[src/rtl/stall_scheduler.sv]
// ============================================================================
// Module      : stall_scheduler
// Description : Pipeline stall/flush controller covering hazard stalls,
//               multi-cycle memory waits and taken-redirect IF/ID flushes,
//               plus stall/redirect statistics and a sticky timeout flag.
// Revision    : 1.0 - initial release
// ============================================================================
`default_nettype none

module stall_scheduler #(
    parameter int MAX_STALL    = 2,
    parameter int FLUSH_CYCLES = 1
) (
    input  logic        Clk,
    input  logic        Reset,
    input  logic        HazardStall,
    input  logic        BranchTaken,
    input  logic        JumpTaken,
    input  logic        MemBusy,
    output logic        PCWrite,
    output logic        DecodeRegWrite,
    output logic        MuxControl,
    output logic        FlushFetch,
    output logic        PipeHold,
    output logic [15:0] StallCycles,
    output logic [15:0] RedirectCount,
    output logic        StallTimeout
);

    localparam logic [1:0] c_RUN     = 2'd0;
    localparam logic [1:0] c_STALL   = 2'd1;
    localparam logic [1:0] c_MEMWAIT = 2'd2;
    localparam logic [1:0] c_FLUSH   = 2'd3;

    localparam logic [1:0] c_flushLoad = 2'(FLUSH_CYCLES - 1);

    logic [1:0]  r_state;
    logic [1:0]  r_flushCnt;
    logic [2:0]  r_hazCnt;
    logic [15:0] r_stallCycles;
    logic [15:0] r_redirectCount;
    logic        r_stallTimeout;

    logic        w_flushActive;
    logic        w_accept;
    logic [3:0]  w_hazInc;

    // A flush interrupted by a hazard or memory wait leaves its remaining
    // count behind, so a nonzero count resumes the flush from any state.
    assign w_flushActive = (r_state == c_FLUSH) || (r_flushCnt != 2'd0);
    assign w_hazInc      = {1'b0, r_hazCnt} + 4'd1;

    always_comb begin
        PCWrite        = 1'b0;
        DecodeRegWrite = 1'b0;
        MuxControl     = 1'b0;
        FlushFetch     = 1'b0;
        PipeHold       = 1'b0;
        w_accept       = 1'b0;
        if (Reset) begin
            PCWrite = 1'b0;
        end else if (MemBusy) begin
            MuxControl = 1'b1;
            PipeHold   = 1'b1;
        end else if (HazardStall) begin
            MuxControl = 1'b0;
        end else begin
            PCWrite        = 1'b1;
            DecodeRegWrite = 1'b1;
            MuxControl     = 1'b1;
            if (w_flushActive) begin
                FlushFetch = 1'b1;
            end else if (BranchTaken || JumpTaken) begin
                FlushFetch = 1'b1;
                w_accept   = 1'b1;
            end
        end
    end

    always_ff @(posedge Clk) begin
        if (Reset) begin
            r_state         <= c_RUN;
            r_flushCnt      <= 2'd0;
            r_hazCnt        <= 3'd0;
            r_stallCycles   <= 16'd0;
            r_redirectCount <= 16'd0;
            r_stallTimeout  <= 1'b0;
        end else begin
            if (!PCWrite && (r_stallCycles != 16'hFFFF)) begin
                r_stallCycles <= r_stallCycles + 16'd1;
            end
            if (MemBusy) begin
                r_state <= c_MEMWAIT;
            end else if (HazardStall) begin
                r_state  <= c_STALL;
                r_hazCnt <= (r_hazCnt == 3'd7) ? 3'd7 : w_hazInc[2:0];
                if (32'(w_hazInc) > MAX_STALL) begin
                    r_stallTimeout <= 1'b1;
                end
            end else begin
                r_hazCnt <= 3'd0;
                if (w_flushActive) begin
                    r_flushCnt <= r_flushCnt - 2'd1;
                    r_state    <= (r_flushCnt > 2'd1) ? c_FLUSH : c_RUN;
                end else if (w_accept) begin
                    if (r_redirectCount != 16'hFFFF) begin
                        r_redirectCount <= r_redirectCount + 16'd1;
                    end
                    r_flushCnt <= c_flushLoad;
                    r_state    <= (FLUSH_CYCLES > 1) ? c_FLUSH : c_RUN;
                end else begin
                    r_state <= c_RUN;
                end
            end
        end
    end

    assign StallCycles   = r_stallCycles;
    assign RedirectCount = r_redirectCount;
    assign StallTimeout  = r_stallTimeout;

endmodule

`default_nettype wire

[config.mk]
export PLATFORM = ihp-sg13g2
export DESIGN_NAME = stall_scheduler
export DESIGN_NICKNAME = d
export VERILOG_FILES = /design/src/rtl/stall_scheduler.sv
export SDC_FILE = /design/constraint.sdc
export NUM_CORES = 1
export LEC_CHECK = 0
export ABC_AREA = 1
export BUFFER_PORTS_ARGS = -buffer_cell sg13g2_buf_4
export CORE_MARGIN = 20
export CORE_UTILIZATION = 25
export CTS_CLUSTER_SIZE = 5
export DETAILED_ROUTE_END_ITERATION = 6
export PLACE_DENSITY = 0.5
export SKIP_LAST_GASP = 1
export SLEW_MARGIN = 20
export SYNTH_ARGS = -nofsm -noshare
export SYNTH_HDL_FRONTEND = slang
export SYNTH_SLANG_ARGS = --single-unit
export TNS_END_PERCENT = 30
[constraint.sdc]
create_clock -name Clk -period 4.8 [get_ports Clk]
set_clock_uncertainty 0.2 [all_clocks]
set_input_delay 0.96 -clock Clk [delete_from_list [all_inputs] [get_ports Clk]]
set_output_delay 0.96 -clock Clk [all_outputs]
set_load 0.03 [all_outputs]
==> out/results.txt, run 1 <==
number of max-cap violations - 0
total routing resource utilization after global routing - 3.985%
total length of routed Metal3 wires - 3.265 mm
status - complete, no violations
number of clock sinks seen by CTS - 40
area of the core region - 14400 sq um
crit start category - primary input
Critical Path Sink Type - output pin
First DRT Iteration DRCs - 80
count of pins on the block boundary - 44
leading cell types in the layout, fill and taps excluded - sg13g2_buf_4, sg13g2_dfrbpq_1, sg13g2_tiehi
number of global-route vias before repair - 1822
post-CTS clock slew at the launch and capture registers of the worst setup and hold paths - 40 ps
wire length on Metal4 - 19 um
power density of the placed cells - 132.9 nW/um^2
Post-Syn Instances - 257
Final setup viols - 0
Remaining DRCs - 0
final core utilization - 33.46%
total cell area at the placement stage - 4687 sq um
synthesis warning total - 1
Hold Path Class - reg2reg
insertion delay to the later sink of the worst-skew pair - 230 ps
number of buffers created by CTS - 9
maximum net fanout on the critical path - 8
minimum setup slack in the final design - 1713 ps
routed wire length per instance - 20.64 um
WL Metal2 - 3.960 mm
clock tree from TritonCTS - done
antenna violations before repair - 0
weighted congestion reported at the end of routability-driven placement - 0.4851
maximum root-to-sink buffer count - 2
most common library cell in the layout ignoring fill and taps - sg13g2_buf_4
number of max-fanout violations in the final report - 0
number of setup buffers added after CTS - 0
half-perimeter wire length of the detailed placement result - 5.810 mm
number of slew-limit violations in the final report - 0
number of register bits inferred by synthesis - 40
CP Data Arrival Time - 1930 ps
time the worst path needs with I/O delays and setup - 3087 ps
H-tree Lvls - 3
Detailed Routing Iterations Pass 1 - 4
Final Cycle Share - 64.31%
Vert. Die Dim - 163.1 um
number of antenna diodes - 0
worst setup path category - in2out
count of different cell masters after synthesis - 26
die footprint - 26610 sq um
overflow left after global routing - 0
cts-stage hold buffer count - 0
Finished Cell Area - 4817 sq um
cells resized by post-CTS repair - 0
headroom to the max-slew limit - 89.91%
# rows - 31
WP data required - 3640 ps
total of buffers placed on input and output ports - 43
startpoint of the worst hold path - StallTimeout
Final Instance Count excl. Fillers - 351
hold slack - 100.8 ps
overall power - 640.3 uW
WL final - 7.245 mm
number of well taps - 0
post-synthesis area per instance - 14.75 sq um
share of post-route cells with drive strength above 1 - 19.09%
worst vdd ir - 0.8923 mV
vias per cell - 5.063
sequential cell area fraction in the yosys report - 51.70%
Setup crit start - MemBusy
Max Clk Rate - 323.9 MHz
RSZ-0062 raised after global routing - false
placed cell count - 342
combined area of all synthesized cells - 3790 sq um
root buffer cell - sg13g2_buf_4
synth-to-layout area growth - 27.09%
starting density of the core - 26.32%
reg2reg start - StallCycles[1]
count of nets left with antenna violations after detail routing - 0
Tightest Pin Transition - 253.0 ps
Setup TNS Final - 0 ps
Final Hold Fails - 0
net count of the finished layout - 359
Worst Setup Slack post-DPL - 1695 ps
number of fill cells in the layout - 984
maximum number of pins on one net before global-route repair - 9
routed via count - 1777
leakage - 612.0 nW
die width - 163.1 um
wire length of the first global-routing pass - 11.74 mm
==> layout make-up <==
type                    instances  area [sq um]  share of cell area (%)
clock buffers                   9         130.6                   2.712
inverters                      39         215.9                   4.482
multi-input cells             170          1524                   31.64
flip-flops and latches         40          1960                   40.68
tie cells                      40         290.3                   6.026
repair buffers                 53         696.7                   14.46
==> synth_stat cells <==
cell	count	area, sq um
sg13g2_xor2_1	1	14.52
sg13g2_dfrbpq_1	40	1960
sg13g2_nand3_1	22	199.6
sg13g2_buf_1	3	21.77
sg13g2_inv_1	37	201.4
sg13g2_nor2_2	2	21.77
sg13g2_o21ai_1	9	81.65
sg13g2_a21oi_2	1	14.52
sg13g2_tiehi	1	7.258
sg13g2_xnor2_1	4	58.06
sg13g2_buf_2	1	9.072
sg13g2_buf_8	1	23.59
sg13g2_inv_2	2	14.52
sg13g2_nand2_1	35	254.0
sg13g2_nor3_2	4	65.32
sg13g2_nand2b_1	2	18.14
sg13g2_a21oi_1	26	235.9
sg13g2_nand2_2	6	65.32
sg13g2_a21o_1	1	12.70
sg13g2_a221oi_1	3	43.55
sg13g2_and2_1	2	18.14
sg13g2_nor2b_1	4	36.29
sg13g2_nand4_1	4	43.55
sg13g2_nor2_1	32	232.2
sg13g2_buf_4	2	29.03
sg13g2_nor3_1	12	108.9
==> where the power goes <==
part,switching [mW],internal (mW)
sequential,0.00270,0.456
clock,0.0756,0.0687
combinational,0.0241,0.0127
==> per-layer routing <==
metal   vias to the layer above  share of wire, %  GRT usage [%]
Metal1                     1017                 -              -
Metal2                      754                55          9.873
Metal3                        6                45          6.461
Metal4                        0              0.26              0
Metal5                        -                 0              0
==> kinds of logic (layout without fill, tap and decap cells) <==
| kind of cell | count (synthesis) | count (layout) | share of synthesized area [%] |
|---|---|---|---|
| AOI/OAI and AO/OA | 40 | 40 | 10.24 |
| DFF | 40 | 40 | 51.70 |
| and+or+nand+nor | 125 | 125 | 28.05 |
| buffers and inverters | 46 | 101 | 7.899 |
| xor gates and xnor gates | 5 | 5 | 1.915 |
| other | 1 | 40 | 0.1915 |
==> critical path, cell delays in order <==
cell,delay [ps]
sg13g2_buf_4,60
sg13g2_inv_1,70
sg13g2_nand2_2,70
sg13g2_nor2_2,190
sg13g2_inv_2,70
sg13g2_nor3_2,160
sg13g2_o21ai_1,120
sg13g2_nor2_1,90
sg13g2_buf_4,130
==> worst paths after layout <==
path                            slack, ps  cells past startpoint             end
worst min-delay path                  100                      2    StallTimeout
worst max-delay path                 1710                      9      FlushFetch
worst min register to register        100                      2    StallTimeout
worst max register to register       2650                     12  StallCycles[6]
==> state kept, by name, indices dropped and copies added (netlist names) <==
register	flops
r_flushCnt	2
RedirectCount	16
r_hazCnt	3
StallCycles	16
StallTimeout	1
r_state	2
Note: power is estimated with default switching activity, not from simulation.
==> run 2, diff against run 1 <==
- PLACE_DENSITY: 0.5 -> 0.52
- clock period: 4.8 -> 2.56 ns (I/O delays scaled with it)
==> run 2 against run 1 <==
Net effect:
- clock power is 88% higher
- count of clock-buffer cells in the layout stayed put
- combinational power is 84% higher
- core utilization is 0.050 points lower
- register-to-register slack worse by 2300 ps
- non-clock buffer count is 1 lower
- sequential power is 87% higher
==> out/results.txt, run 2 (same netlist as run 1, synthesis figures left out) <==
antenna violations before repair - 0 (unchanged)
RSZ-0062 raised after global routing - false
leading cell types in the layout, fill and taps excluded - sg13g2_buf_4, sg13g2_dfrbpq_1, sg13g2_tiehi
number of max-cap violations - 0 (unchanged)
Most common cell on crit path - sg13g2_buf_4
critical-path cell list - buf_4, inv_1, nand2_2, nor2_2, inv_2, nor3_2, o21ai_1, nor2_1, buf_4
minimum setup slack in the final design - 317.6 ps (-1395 ps)
stage delay of the slowest cell on the critical path - 190 ps (about the same)
Critical Path Sink Type - output pin
Setup TNS Final - 0 ps (unchanged)
Critical path buffers and inverters - 4 (unchanged)
worst setup path category - in2out
number of global-route vias before repair - 1816 (-0.33%)
overall power - 1.200 mW (+87%)
count of nets left with antenna violations after detail routing - 0 (unchanged)
number of well taps - 0 (unchanged)
Vert. Die Dim - 163.1 um (unchanged)
net count of the finished layout - 358 (-0.28%)
cell family with the largest share of critical-path delay - simple AND/OR/NAND/NOR gates
Max Clk Rate - 446.0 MHz
total routing resource utilization after global routing - 3.801% (-0.18 points)
area of combinational cells with multiple inputs - 1524 sq um (unchanged)
leakage - 617.0 nW (+0.82%)
number of clock sinks seen by CTS - 40 (unchanged)
share of post-route cells with drive strength above 1 - 19.14% (+0.055 points)
power density of the placed cells - 249.4 nW/um^2 (+88%)
number of fill cells in the layout - 963 (-2.1%)
cells resized by post-CTS repair - 0 (unchanged)
root buffer cell - sg13g2_buf_4
die width - 163.1 um (unchanged)
crit start category - primary input
count of pins on the block boundary - 44 (unchanged)
half-perimeter wire length of the detailed placement result - 5.593 mm (-3.7%)
time the worst path needs with I/O delays and setup - 2242 ps
hold slack - 103.5 ps (+2.701 ps)
number of setup buffers added after CTS - 0 (unchanged)
Final Cycle Share - 87.59%
status - complete, no violations
Final Hold Fails - 0 (unchanged)
post-CTS clock slew at the launch and capture registers of the worst setup and hold paths - 40 ps (about the same)
maximum root-to-sink buffer count - 2 (unchanged)
clock tree from TritonCTS - done
storage element area - 1960 sq um (unchanged)
die footprint - 26610 sq um (unchanged)
H-tree Lvls - 3 (unchanged)
maximum number of pins on one net before global-route repair - 9 (unchanged)
total of buffers placed on input and output ports - 43 (unchanged)
Remaining DRCs - 0 (unchanged)
overflow left after global routing - 0 (unchanged)
Worst Setup Slack post-DPL - 295.0 ps (-1400 ps)
worst vdd ir - 2.675 mV (+200%)
final core utilization - 33.40% (-0.050 points)
Detailed Routing Iterations Pass 1 - 4 (unchanged)
weighted congestion reported at the end of routability-driven placement - 0.5054 (+4.2%)
First DRT Iteration DRCs - 87 (+8.8%)
routed wire length per instance - 20.27 um (-1.8%)
Final setup viols - 0 (unchanged)
most common library cell in the layout ignoring fill and taps - sg13g2_buf_4
starting density of the core - 26.32% (unchanged)
cts-stage hold buffer count - 0 (unchanged)
# rows - 31 (unchanged)
vias per cell - 5.163 (+2.0%)
number of buffers created by CTS - 9 (unchanged)
wire length of the first global-routing pass - 11.19 mm (-4.7%)
number of antenna diodes - 0 (unchanged)
headroom to the max-slew limit - 88.42% (-1.5 points)
routed via count - 1807 (+1.7%)
CP Data Arrival Time - 1530 ps (-400 ps)
area of the core region - 14400 sq um (unchanged)
Tightest Pin Transition - 290.5 ps (+37.43 ps)
number of max-fanout violations in the final report - 0 (unchanged)
WL final - 7.094 mm (-2.1%)
Hold Path Class - reg2reg
number of slew-limit violations in the final report - 0 (unchanged)
CP max-delay cell - sg13g2_nor2_2
synth-to-layout area growth - 26.90%
WP data required - 1850 ps (-1790 ps)
insertion delay to the later sink of the worst-skew pair - 230 ps (about the same)
maximum net fanout on the critical path - 8 (unchanged)
-- run 2: metrics by stage --
stage | instance area [sq um] | std cells
after global routing | 4810 | 350
after detailed placement | 4679 | 341
after global placement | 4679 | 341
final | 4810 | 350
after floorplan | 4073 | 296
after CTS | 4810 | 350
-- run 2: final timing paths --
path,startpoint,to,slack [ps],cells past startpoint
hold reg to reg,StallTimeout,StallTimeout,100,2
setup / recovery,Reset,FlushFetch,320,9
setup reg to reg,StallCycles[1],StallCycles[12],370,11
hold / removal,StallTimeout,StallTimeout,100,2
-- run 2: cell type report --
| type | instances | area share (%) |
|---|---|---|
| Sequential cell | 40 | 40.74 |
| Multi-Input combinational cell | 170 | 31.69 |
| Timing Repair Buffer | 52 | 14.33 |
| Tie cell | 40 | 6.035 |
| Inverter | 39 | 4.489 |
| Clock buffer | 9 | 2.716 |
-- run 2: report_power, final --
group | total (mW) | internal (mW) | switching, mW
Combinational | 0.0678 | 0.0236 | 0.0442
Clock | 0.272 | 0.129 | 0.143
Sequential | 0.860 | 0.855 | 0.00514
Total | 1.20 | 1.01 | 0.192
-- run 2: routing by layer --
| layer | track usage, % | vias up | routed length [um] |
|---|---|---|---|
| Metal5 | 0 | - | 0 |
| Metal4 | 0 | 0 | 23 |
| Metal3 | 6.143 | 11 | 3163 |
| Metal2 | 9.442 | 779 | 3908 |
| Metal1 | - | 1017 | - |
-- run 2: tightest hold or removal path, stage by stage, from the launching register on --
cell and delay, ps:
sg13g2_dfrbpq_1 180, sg13g2_inv_1 30, sg13g2_a21oi_1 50
==> run 3, diff against run 2 <==
- clock period: 2.56 -> 1.85 ns (I/O delays scaled with it)
==> run 3 against run 2 <==
Net effect:
- die area unchanged
- sequential power up 38%
- worst hold slack improved by 1.1 ps
- via count up 4.1%
- sequential share of layout area decreased by 2.1 points
- register-to-register slack lost 280 ps
- critical path depth unchanged
- worst setup slack lost 230 ps
- count of clock-buffer cells in the layout unchanged
- first-iteration DRC count fell by 24%
- largest power group unchanged
==> out/results.txt, run 3 (same netlist as run 1, synthesis figures left out) <==
switching fraction of total power - 16.29% (+0.30 points)
register-to-register path setup slack - 90 ps (-280 ps)
die width - 163.1 um (unchanged)
overflow left after global routing - 0 (unchanged)
maximum number of pins on one net before global-route repair - 9 (unchanged)
area of the core region - 14400 sq um (unchanged)
Final setup viols - 0 (unchanged)
placed cell count - 349 (+2.3%)
number of antenna diodes - 0 (unchanged)
number of max-cap violations - 0 (unchanged)
Detailed Routing Iterations Pass 1 - 4 (unchanged)
critical-path cell list - buf_4, inv_1, nand2_2, nor2_2, inv_2, nor3_2, o21ai_1, nor2_2, buf_4
antenna violations before repair - 0 (unchanged)
Final Hold Fails - 0 (unchanged)
Remaining DRCs - 0 (unchanged)
sequential group share of total power - 71.0% (-0.7 points)
routed via count - 1881 (+4.1%)
maximum net fanout on the critical path - 5 (-3)
First DRT Iteration DRCs - 66 (-24%)
leakage - 601.5 nW (-2.5%)
insertion delay to the later sink of the worst-skew pair - 230 ps (about the same)
startpoint of the worst hold path - RedirectCount[6]
crit start category - primary input
Max Clk Rate - 566.5 MHz
post-CTS clock slew at the launch and capture registers of the worst setup and hold paths - 40 ps (about the same)
total length of routed Metal3 wires - 3.249 mm (+2.7%)
wire length of the first global-routing pass - 11.72 mm (+4.8%)
worst vdd ir - 8.789 mV (+230%)
most common library cell in the layout ignoring fill and taps - sg13g2_buf_4
Final Instance Count excl. Fillers - 378 (+8.0%)
Critical Path Sink Type - output pin
hold path cells - 2 (unchanged)
synth-to-layout area growth - 34.13%
clock tree from TritonCTS - done
H-tree Lvls - 3 (unchanged)
logic gate share of total power - 6.4% (+0.8 points)
hold slack - 104.7 ps (+1.150 ps)
time the worst path needs with I/O delays and setup - 1765 ps
Final Cycle Share - 95.41%
total of buffers placed on input and output ports - 43 (unchanged)
Critical path buffers and inverters - 4 (unchanged)
total routing resource utilization after global routing - 3.955% (+0.15 points)
weighted congestion reported at the end of routability-driven placement - 0.5039 (-0.30%)
net count of the finished layout - 386 (+7.8%)
Clk network pwr share - 22.7% (about the same)
reg2reg start - StallCycles[0]
status - complete, no violations
CP Data Arrival Time - 1200 ps (-330 ps)
CP max-delay cell - sg13g2_nor3_2
die footprint - 26610 sq um (unchanged)
overall power - 1.675 mW (+40%)
vias per cell - 4.976 (-3.6%)
worst setup path category - in2out
headroom to the max-slew limit - 91.35% (+2.9 points)
starting density of the core - 26.32% (unchanged)
root buffer cell - sg13g2_buf_4
area of combinational cells with multiple inputs - 1551 sq um (+1.8%)
cell family with the largest share of critical-path delay - simple AND/OR/NAND/NOR gates
Vert. Die Dim - 163.1 um (unchanged)
power dissipated by switching net loads - 272.7 uW (+42%)
Tightest Pin Transition - 216.8 ps (-73.63 ps)
power density of the placed cells - 329.4 nW/um^2 (+32%)
number of max-fanout violations in the final report - 0 (unchanged)
routed wire length per instance - 19.72 um (-2.7%)
worst reg-to-reg path cell count - 13 (+2)
stage delay of the slowest cell on the critical path - 160 ps (-30 ps)
number of well taps - 0 (unchanged)
count of pins on the block boundary - 44 (unchanged)
share of post-route cells with drive strength above 1 - 21.96% (+2.8 points)
wire length on Metal4 - 34 um (+48%)
RSZ-0062 raised after global routing - true
WL Metal2 - 4.170 mm (+6.7%)
Internal Pwr Total - 1.401 mW (+39%)
storage element area - 1965 sq um (+0.28%)
maximum root-to-sink buffer count - 2 (unchanged)
leading cell types in the layout, fill and taps excluded - sg13g2_buf_4, sg13g2_tiehi, sg13g2_dfrbpq_1
WL final - 7.454 mm (+5.1%)
worst hold path endpoint - RedirectCount[6]
capture point of the worst reg-to-reg path - StallCycles[11]
half-perimeter wire length of the detailed placement result - 5.719 mm (+2.2%)
number of slew-limit violations in the final report - 0 (unchanged)
number of buffers created by CTS - 9 (unchanged)
number of clock sinks seen by CTS - 40 (unchanged)
number of global-route vias before repair - 1890 (+4.1%)
Hold Path Class - reg2reg
count of nets left with antenna violations after detail routing - 0 (unchanged)
WP data required - 1280 ps (-570 ps)
number of fill cells in the layout - 957 (-0.62%)
# rows - 31 (unchanged)
run 3: how the worst max path moves through the flow:
stage | from | endpoint | depth (start not counted)
2_1_floorplan | MemBusy | RedirectCount[5] | 11
3_3_place_gp | StallCycles[0] | StallCycles[8] | 11
3_5_place_dp | StallCycles[0] | StallCycles[8] | 11
4_1_cts | StallCycles[1] | StallCycles[13] | 12
5_1_grt | StallCycles[0] | StallCycles[12] | 13
6_report | MemBusy | FlushFetch | 9
run 3: worst register-to-register path, stage delays in order (launching register included):
cell and delay (ps):
sg13g2_dfrbpq_2 190, sg13g2_nand2_2 60, sg13g2_nor3_2 140, sg13g2_nand4_1 160
sg13g2_nor3_2 120, sg13g2_nand4_1 110, sg13g2_buf_2 110, sg13g2_nor3_2 80
sg13g2_nand3_1 90, sg13g2_buf_4 100, sg13g2_nand2_2 60, sg13g2_buf_2 100
sg13g2_nand2_1 50, sg13g2_a21oi_1 60
run 3: power groups by stage:
stage / Clock [mW] / Sequential, mW / Combinational (mW)
2_1_floorplan: 0 / 1.21 / 0.0526
3_3_place_gp: 0 / 1.20 / 0.100
4_1_cts: 0.396 / 1.19 / 0.104
5_1_grt: 0.428 / 1.19 / 0.119
6_report: 0.380 / 1.19 / 0.106
3_5_place_dp: 0 / 1.20 / 0.100
run 3: cell type report:
type	instances	area share, %
sequential	40	38.65
multi-input combinational	170	30.51
timing repair buffer	80	18.27
tie	40	5.710
inverter	39	4.283
clock buffer	9	2.570
run 3: stage by stage:
stage	TNS, ps	util [%]	worst slack [ps]	area, sq um
2_1_floorplan	-1.144	-	-1.144	4077
3_3_place_gp	-193.4	32.93	-40.08	4741
3_5_place_dp	-526.5	32.93	-72.97	4741
4_1_cts	-14.33	34.50	-6.593	4968
5_1_grt	-395.2	35.31	-54.82	5084
6_report	0	35.31	84.85	5084
run 3: repair_timing:
item	CTS	global route
hold buffers	0	0
setup buffers	11	10
setup endpoints to repair	11	28
pin swaps	5	10
hold endpoints to repair	0	0
gates resized for setup	5	10
run 3: per-layer routing:
metal / global-route usage (%) / share of wire (%) / vias up
Metal5: 0 / 0 / -
Metal4: 0 / 0.46 / 0
Metal3: 6.328 / 44 / 9
Metal2: 9.907 / 56 / 803
Metal1: - / - / 1069
